===== src/rtl/exception_unit.sv =====
// Pipeline exception capture: prioritises stage requests, holds the report for the coprocessor,
// then flushes and waits in KERNEL for eret. EXC_BADADDR_EN adds the bad-address field.
module exception_unit (
  input  logic        clk,
  input  logic        reset,
  input  logic        stall,
  input  logic        id_ri,
  input  logic        id_syscall,
  input  logic [31:0] id_pc,
  input  logic        ex_ovf,
  input  logic [31:0] ex_pc,
`ifdef EXC_BADADDR_EN
  input  logic [31:0] mem_badaddr,
`endif
  input  logic        cop_ack,
  input  logic        eret,
  output logic [66:0] exception_bus,
  output logic        flush,
  output logic        busy,
  output logic        panic,
  output logic        double_fault
);

  typedef enum logic [1:0] {StIdle, StReport, StFlush, StKernel} state_e;

  state_e      state_q, state_d;
  logic [66:0] bus_q, bus_d;
  logic        flush_q, flush_d;
  logic        busy_q;
  logic        panic_q, panic_d;
  logic        dfault_q, dfault_d;
  logic [3:0]  cnt_q, cnt_d;
  logic        req;
  logic [31:0] bad_addr;

  assign req = !stall && (ex_ovf || id_ri || id_syscall);

`ifdef EXC_BADADDR_EN
  assign bad_addr = mem_badaddr;
`else
  assign bad_addr = 32'h0;
`endif

  always_comb begin
    state_d  = state_q;
    bus_d    = bus_q;
    flush_d  = 1'b0;
    panic_d  = panic_q;
    dfault_d = dfault_q;
    cnt_d    = cnt_q;
    unique case (state_q)
      StIdle: begin
        if (req) begin
          state_d = StReport;
          cnt_d   = 4'd0;
          if (ex_ovf)     bus_d = {3'b100, ex_pc, bad_addr};
          else if (id_ri) bus_d = {3'b010, id_pc, bad_addr};
          else            bus_d = {3'b001, id_pc, bad_addr};
        end
      end
      StReport: begin
        if (req) dfault_d = 1'b1;
        if (cop_ack) begin
          state_d = StFlush;
          bus_d   = '0;
          flush_d = 1'b1;
        end else if (cnt_q == 4'd14) begin
          // Fifteenth unacknowledged cycle: counter saturates at 15 as we give up.
          state_d = StFlush;
          bus_d   = '0;
          flush_d = 1'b1;
          panic_d = 1'b1;
          cnt_d   = 4'd15;
        end else begin
          cnt_d = cnt_q + 4'd1;
        end
      end
      StFlush: begin
        if (req) dfault_d = 1'b1;
        state_d = StKernel;
      end
      StKernel: begin
        if (req) dfault_d = 1'b1;
        if (eret) state_d = StIdle;
      end
      default: state_d = StIdle;
    endcase
  end

  always_ff @(posedge clk or negedge reset) begin
    if (!reset) begin
      state_q  <= StIdle;
      bus_q    <= '0;
      flush_q  <= 1'b0;
      busy_q   <= 1'b0;
      panic_q  <= 1'b0;
      dfault_q <= 1'b0;
      cnt_q    <= 4'd0;
    end else begin
      state_q  <= state_d;
      bus_q    <= bus_d;
      flush_q  <= flush_d;
      busy_q   <= (state_d != StIdle);
      panic_q  <= panic_d;
      dfault_q <= dfault_d;
      cnt_q    <= cnt_d;
    end
  end

  assign exception_bus = bus_q;
  assign flush         = flush_q;
  assign busy          = busy_q;
  assign panic         = panic_q;
  assign double_fault  = dfault_q;

endmodule

===== config.mk =====
export PLATFORM = ihp-sg13g2
export DESIGN_NAME = exception_unit
export DESIGN_NICKNAME = d
export VERILOG_FILES = /design/src/rtl/exception_unit.sv
export SDC_FILE = /design/constraint.sdc
export NUM_CORES = 1
export LEC_CHECK = 0
export ABC_AREA = 0
export BUFFER_PORTS_ARGS = -buffer_cell sg13g2_buf_2
export CAP_MARGIN = 20
export CORE_ASPECT_RATIO = 1.4
export CORE_MARGIN = 24
export CORE_UTILIZATION = 50
export CTS_BUF_LIST = sg13g2_buf_8 sg13g2_buf_16
export CTS_CLUSTER_SIZE = 8
export DETAILED_ROUTE_END_ITERATION = 8
export GPL_ROUTABILITY_DRIVEN = 0
export GPL_TIMING_DRIVEN = 0
export PLACE_DENSITY = 0.84
export SLEW_MARGIN = 10
export SYNTH_ARGS = -nofsm -noshare
export SYNTH_HDL_FRONTEND = slang
export SYNTH_SLANG_ARGS = --single-unit
export TNS_END_PERCENT = 20

===== constraint.sdc =====
create_clock -name clk -period 1.9 [get_ports clk]
set_input_delay 0.38 -clock clk [delete_from_list [all_inputs] [get_ports clk]]
set_output_delay 0.38 -clock clk [all_outputs]
set_load 0.01 [all_outputs]

# Yosys cells after proc, flatten, opt, wreduce, memory -nomap -nowiden
# Cells that the tools add are included.
# word_totals
ramBits	0
n_memories	0
ff_bits	77
latch_bits	0
romBits	0
# op_classes
bitwise_logic	1
shift	0
eq_ne	7
div_mod_pow	0
mul	0
magnitude_cmp	0
reduce_logical	12
n_mux	18
n_addsub	1
# ops
cell	count
$mux W67	4
$pmux W67 S2	1
$mux W66	1
$mux W4	3
$reduce_and A3 Y1	3
$mux W2	4
$pmux W2 S4	1
$pmux W4 S2	1
$add A4 B1 Y4 const B	1
$eq A2 B2 Y1 const B	2
$eq A4 B4 Y1 const B	1
$ne A2 B2 Y1 const B	2
$reduce_bool A2 Y1	2
$mux W1	3
$ne A3 B3 Y1 const B	1
$reduce_or A3 Y1	1
$eq A2 B1 Y1 const B	1
$logic_not A2 Y1	1
$logic_or A1 B1 Y1	2
$reduce_and A2 Y1	1
$logic_and A1 B1 Y1	1
$logic_not A1 Y1	1
$not A1 Y1	1

# Longest topological paths before layout
# Gate-level depths: netlist (run 1).
# logic_depth
depth_word	6
ltp_mapped	6
ltp_nobuf	4

# Worst setup path after synthesis (run 1)
# No wires, ideal clock.
# synth_timing
kind	in2reg
startpoint	input ex_ovf
endpoint	register bus_q[50], in the netlist exception_bus[50]
t_required_ns	1.774
path_buffers	2
setup_time_ns	0.126
t_arrival_ns	0.899
path_slack_ns	0.875
cell_stages	6
cell_sequence	nor3_2 -> or2_1 -> buf_4 -> buf_2 -> a22oi_1 -> o21ai_1
# synth_via
elab_chain_len	5
elab_cells_between_ends	8
classes_between	1 x eq/ne; 3 x mux; 4 x reduce/logical
# synth_lines
element	line_no	text
start: declaration	10	input logic ex_ovf,
$logic_or A1 B1 Y1 (2 in series)	36	assign req = !stall && (ex_ovf || id_ri || id_syscall);
$logic_and A1 B1 Y1	36	
$ne A2 B2 Y1 (no line)	n/a	
$reduce_and A3 Y1 (no line)	n/a	
end signal: assignment	101	bus_q <= bus_d;
end: declaration	27	logic [66:0] bus_q, bus_d;
# Parallel ways exist; a longest one is shown, timed or not. The select of a mux whose other input is x is not followed.
# A chain may end at the register's enable or synchronous reset.

# Worst setup path in the final report (run 1)
# layout_timing
startpoint	register state_q[0]
endpoint	register bus_q[34], in the netlist exception_bus[34]
# layout_via
elab_chain_len	3
elab_cells_between_ends	7
classes_between	3 x eq/ne; 1 x mux; 3 x reduce/logical
# layout_lines
element	line_no	text
start: declaration	26	state_e state_q, state_d;
start signal: assignment	92	state_q <= StIdle;
start signal: assignment	100	state_q <= state_d;
$eq A2 B1 Y1 or $logic_not A2 Y1 (tied branches)	51	unique case (state_q)
$ne A3 B3 Y1 (no line) (tied with other cells)	n/a	
$reduce_and A3 Y1 (no line)	n/a	
# Parallel ways exist; a longest one is shown, timed or not.

==> metrics.md, run 1 <==
| Metric | Value |
|---|---|
| Metal3 wire length | `5990 um` |
| Reg2Reg Launch Point | `state_q[0]$_DFF_PN0_` |
| #FFs+latches synth | `45` |
| Leakage | `approximately 240 nW` |
| CTS tree | `done` |
| Max Cap Viol | `0` |
| Hold slack | `around 0.28 ns` |
| Port Buffers | `110` |
| Worst-Margin Slew | `0.312 ns` |
| Hold endpoint | `double_fault$_DFFE_PN0P_` |
| VDD IR max | `0.00432 V` |
| Nets | `648` |
| CP required | `1.95 ns` |
| Fin crit period | `1.47 ns` |
| Die X | `134 um` |
| Row count | `31` |
| Critical Path Most Common Cell | `buf_1` |
| Count of buffer and inverter cells on the critical path | `6` |
| Total power divided by cell area | `603 nW/um2` |
| Max FO, Critical Path | `8` |
| Post-CTS Hold Fix Bufs | `0` |
| Share of cells above drive strength 1 | `24.4%` |
| Post-Route Setup TNS | `0 ns` |
| Critical setup path kind | `flop to flop` |
| Routed wl Metal4 | `799 um` |
| Fmax | `0.678 GHz` |
| Global route overflow | `0` |
| WL per Instance | `25.7 um` |
| RSZ-0062 raised after global routing | `no` |
| Library cells used by synthesis | `25` |
| WP data arrival | `1.53 ns` |
| First-pass DRT Iterations | `4` |
| Top Metal Used | `Metal5` |
| HPWL after DPL | `roughly 12,000 um` |
| Mapped cell area | `5170 um2` |
| CP Capture Type | `flop` |
| Max Slew Vio Count | `0` |
| Post-CTS setup buffer count | `0` |
| Root buffer cell | `buf_8` |
| Initial core utilization | `approximately 51%` |
| Area of the multi-input gates | `2220 um2` |
| DP Cell Count | `~570` |
| Num CTS Buffers | `9` |
| Worst setup SP type | `flop` |
| Filler Cells Inserted | `525` |
| Beginning of the worst hold path | `double_fault$_DFFE_PN0P_` |
| Vias/cell | `about 5.5` |
| Tot GR Track Use | `approximately 8.9%` |
| Largest net degree at the start of global routing | `9` |
| Clock Sinks | `between 40 and 50` |
| Slowest-stage cell, CP | `buf_1` |
| Io pins | `143` |
| Metal2 wire length | `7990 um` |
| Drt drc | `0` |
| Initial antenna violation count | `0` |
| Antenna Cells | `0` |
| Crit-path cells | `buf_2 > buf_1 > buf_4 > buf_1 > buf_2 > buf_1 > nor2_1 > a22oi_1 > o21ai_1` |
| Max-fanout violation count | `0` |
| Period utilization | `77.6%` |
| Drt total wl | `14,800 um` |
| Final setup skew | `between 0.003 and 0.004 ns` |
| Final Hold Viols | `0` |
| # resized after CTS | `0` |
| Status | `completed` |
| Vias in the first global route | `3,169` |
| Hold depth | `1` |
| H-tree depth | `3` |
| Most frequent cells in the layout | `buf_2 (118), buf_1 (76), dfrbpq_1 (45)` |
| Commonest non-fill, non-tap cell in the layout | `buf_2` |
| Clock slew at reported path FFs | `0.03 ns` |
| Tap cells | `0` |
| Rel. slew slack | `87.6%` |
| Iter 0 DRT Violations | `198` |
| Die area | `22,600 um2` |
| Setup violations, final | `0` |
| First-pass GRT wire length | `approximately 22,000 um` |
| P&R area growth vs syn | `32.7%` |
| Overall Power | `around 4.1 mW` |
| Register Area | `2200 um2` |
| Via count | `3,162` |
| Worst-Skew Late Latency | `0.18 ns` |
| Utilization after layout | `between 60% and 70%` |
| Syn. warnings | `1` |
| Mean Syn Cell Area | `13.2 um2` |
| FF-to-FF setup slack | `0.43 ns` |
| Worst reg2reg path endpoint | `exception_bus[34]$_DFFE_PN0P_` |
| CP peak stage delay | `0.19 ns` |
| Final std cells w/o fill | `approximately 580` |
| Sequential share of the synthesized area | `around 43%` |
| Core footprint | `approximately 10,000 um2` |
| Cell count after synthesis | `391` |
| Top_reg_cell synth | `dfrbpq_1` |
| Clock Tree Buf Depth | `2` |
| Die height | `168 um` |
| Worst R2R Path Depth | `9` |
| HP Class | `flop to flop` |
| Cell family with most CP delay | `buffers and inverters` |
| Post-route ant nets | `0` |
-- worst max-delay path by stage --
stage	endpoint	slack [ns]	cells after the start	startpoint
finish	exception_bus[34]$_DFFE_PN0P_	0.43	9	state_q[0]$_DFF_PN0_
global placement	exception_bus[33]$_DFFE_PN0P_	0.64	6	ex_ovf
floorplan	exception_bus[50]$_DFFE_PN0P_	0.87	6	ex_ovf
CTS	exception_bus[34]$_DFFE_PN0P_	0.43	9	state_q[0]$_DFF_PN0_
detailed placement	exception_bus[34]$_DFFE_PN0P_	0.38	9	ex_ovf
global route	exception_bus[34]$_DFFE_PN0P_	0.32	9	state_q[0]$_DFF_PN0_
-- layer usage --
layer | vias to the layer above | global-route usage [%]
Metal2 | 1413 | 23.7
Metal1 | 1638 | -
Metal3 | 109 | 12.6
Metal4 | 2 | 0.427
Metal5 | - | 0
-- logic make-up (layout without fill, tap and decap cells) --
kind of cell	after synthesis	in the layout	share of synthesized area [%]
AO/OA/AOI/OAI	115	115	21.7
other	1	32	0.140
AND/OR/NAND/NOR	132	132	21.3
flip-flops	45	45	42.6
buffers and inverters	98	253	14.3
-- worst reg2reg max path: cells and delay by family (launching register included) --
kind                   cells  stage delay, ns
buffers and inverters      6            0.92
DFF                        1            0.17
AOI/OAI and AO/OA          2            0.16
and+or+nand+nor            1            0.10
-- sequential cells by signal, summed over array words and instances, names as in the netlist --
register,flops
busy,1
panic,1
double_fault,1
exception_bus,35
cnt_q,4
state_q,2
flush,1
-- final cells by class --
cell class	count	area share (%)
sequential	45	32.1
multi-input combinational	247	32.4
buffer	59	7.69
timing repair buffer	143	18.0
clock buffer	9	3.09
inverter	39	3.09
tie	32	3.38
clock inverter	3	0.238
-- report_power, final --
group	total (mW)	switching [mW]	internal (mW)
logic	1.55	0.913	0.633
registers	1.99	0.134	1.86
clock network	0.600	0.247	0.353
total	4.14	1.29	2.84
-- through the flow --
stage,setup WS (ns),area (um2)
after global routing,0.317,6860
after global placement,0.639,6400
after CTS,0.428,6860
after detailed placement,0.378,6640
after floorplan,0.875,5400
final,0.425,6860
-- Yosys cell counts (2+ instances only) --
cell	count	area share [%]
a21oi_2	2	0.56
nand2b_1	35	6.1
inv_1	39	4.1
nor2b_1	4	0.70
o21ai_1	43	7.5
or2_1	2	0.35
nor4_1	3	0.63
buf_2	8	1.4
dfrbpq_1	45	43
nor3_2	2	0.63
a22oi_1	35	7.3
nand2_1	34	4.8
buf_8	3	1.4
buf_1	43	6.0
and3_1	2	0.49
buf_4	5	1.4
nor3_1	6	1.1
nor2_1	40	5.6
a21oi_1	34	6.0
(Power assumes the default switching activity.)
==> inputs of run 2 (changes only) <==
Settings changed: CORE_UTILIZATION 50 to 45, PLACE_DENSITY 0.84 to 0.8.
Clock period 1.9 ns to 1.3 ns, I/O delays scaled along.
==> run 2 against run 1 <==
Net effect: combinational power rose by 48%; critical path type unchanged; count of clock-buffer cells in the layout did not move; power rose by 47%; via count fell by 1.8%.
==> metrics.md, run 2 (synthesized netlist as in run 1, its figures left out) <==
| Metric | Value |
|---|---|
| Setup violations, final | `0` |
| Die height | `175 um` |
| Die area | `24,200 um2` |
| Most frequent cells in the layout | `buf_2 (124), buf_1 (73), dfrbpq_1 (45)` |
| Fin crit period | `roughly 1.2 ns` |
| Clock Sinks | `45` |
| First-pass GRT wire length | `approximately 22,000 um` |
| Max Slew Vio Count | `0` |
| Tap cells | `0` |
| Commonest non-fill, non-tap cell in the layout | `buf_2` |
| Share of cells above drive strength 1 | `25.5%` |
| Io pins | `between 100 and 150` |
| Register Area | `between 2000 and 2500 um2` |
| Row count | `32` |
| H-tree depth | `3` |
| Vias in the first global route | `3,162` |
| CP Capture Type | `flop` |
| Cell Area, Placed | `6640 um2` |
| Utilization after layout | `63.4%` |
| Final Hold Viols | `0` |
| Clock Tree Buf Depth | `2` |
| Fmax | `roughly 0.83 GHz` |
| Core footprint | `10,900 um2` |
| Initial core utilization | `47.4%` |
| Post-route ant nets | `0` |
| Status | `completed` |
| DP Cell Count | `566` |
| Iter 0 DRT Violations | `around 190` |
| Post-CTS Hold Fix Bufs | `0` |
| Max-fanout violation count | `0` |
| Nets | `652` |
| Initial antenna violation count | `0` |
| Antenna Cells | `0` |
| WL per Instance | `roughly 26 um` |
| Worst setup SP type | `flop` |
| Final setup skew | `roughly 0.0035 ns` |
| Root buffer cell | `buf_8` |
| Max Cap Viol | `0` |
| Final std cells w/o fill | `581` |
| Total power divided by cell area | `879 nW/um2` |
| CP required | `1.35 ns` |
| Area of the multi-input gates | `2220 um2` |
| WP data arrival | `1.26 ns` |
| Die X | `139 um` |
| HP Class | `flop to flop` |
| Worst R2R Path Depth | `9` |
| Reg2Reg Launch Point | `state_q[0]$_DFF_PN0_` |
| Final instance area | `6920 um2` |
| Hold endpoint | `double_fault$_DFFE_PN0P_` |
| Drt drc | `0` |
| Filler Cells Inserted | `618` |
| P&R area growth vs syn | `33.8%` |
| Critical setup path kind | `flop to flop` |
| First-pass DRT Iterations | `4` |
| VDD IR max | `0.0187 V` |
| CTS tree | `done` |
| Num CTS Buffers | `9` |
| Max FO, Critical Path | `8` |
| Clock slew at reported path FFs | `around 0.03 ns` |
| Rel. slew slack | `between 80% and 90%` |
| Largest net degree at the start of global routing | `9` |
| Period utilization | `between 90 and 100%` |
| Port Buffers | `110` |
| Vias/cell | `5.34` |
| Drt total wl | `15,100 um` |
| HPWL after DPL | `between 10,000 and 15,000 um` |
| Max reg flops | `35` |
| Worst reg2reg path endpoint | `exception_bus[66]$_DFFE_PN0P_` |
| Beginning of the worst hold path | `double_fault$_DFFE_PN0P_` |
| Hold depth | `1` |
| RSZ-0062 raised after global routing | `no` |
| Global route overflow | `0` |
| Worst-Skew Late Latency | `around 0.17 ns` |
| Via count | `3,105` |
| Worst-Margin Slew | `0.313 ns` |
| FF-to-FF setup slack | `0.09 ns` |
| Tot GR Track Use | `8.48%` |
| Leakage | `about 280 nW` |
## run 2: cell types whose count changed in the layout (fill, tap and decap cells not counted), sizes merged
cell  before  now
buf      211  215
## run 2: repair_timing
| action | 4_1_cts | 5_1_grt |
|---|---|---|
| pin swaps | 0 | 1 |
| setup endpoints to repair | 16 | 15 |
| setup buffers | 0 | 3 |
| resized for setup | 3 | 3 |
## run 2: worst max path at each step
stage / start / to / slack [ns] / cells past startpoint
floorplan: ex_ovf / exception_bus[50]$_DFFE_PN0P_ / 0.39 / 6
global placement: ex_ovf / exception_bus[34]$_DFFE_PN0P_ / 0.14 / 6
detailed placement: state_q[0]$_DFF_PN0_ / exception_bus[66]$_DFFE_PN0P_ / -0.14 / 9
CTS: ex_ovf / exception_bus[60]$_DFFE_PN0P_ / 0.06 / 9
global route: state_q[0]$_DFF_PN0_ / exception_bus[34]$_DFFE_PN0P_ / 0.004 / 9
finish: state_q[0]$_DFF_PN0_ / exception_bus[66]$_DFFE_PN0P_ / 0.09 / 9
## run 2: metal layers
layer	routed length (um)	vias to the layer above	GRT usage (%)
Metal5	0	-	0
Metal4	568	0	0.378
Metal3	6520	87	12.7
Metal2	7980	1374	21.9
Metal1	-	1644	-
## run 2: cell type report
| type | count | share of cell area (%) |
|---|---|---|
| clock buffer | 9 | 3.07 |
| timing repair buffer | 147 | 18.7 |
| clock inverter | 3 | 0.236 |
| inverter | 39 | 3.07 |
| multi-input combinational | 247 | 32.1 |
| tie | 32 | 3.36 |
| sequential | 45 | 31.9 |
| buffer | 59 | 7.63 |
## run 2: power breakdown
group,internal [mW],switching (mW)
clock network,0.516,0.357
registers,2.72,0.190
logic,0.976,1.33
total,4.21,1.87
## run 2: worst max-delay path: stages, from the launching register on
cell and delay [ns]:
dfrbpq_1 0.17, buf_2 0.07, buf_2 0.12, buf_4 0.12
buf_2 0.13, buf_2 0.12, buf_2 0.14, nor2_1 0.06
a22oi_1 0.11, o21ai_1 0.06
## run 2: through the flow
stage | setup TNS (ns) | hold WS (ns) | total power, mW | worst slack [ns]
global route | 0 | 0.307 | 6.47 | 0.00361
global placement | 0 | 0.275 | 4.97 | 0.144
CTS | 0 | 0.287 | 6.07 | 0.0563
detailed placement | -2.42 | 0.277 | 5.17 | -0.137
floorplan | 0 | 0.289 | 4.19 | 0.395
finish | 0 | 0.285 | 6.08 | 0.0891
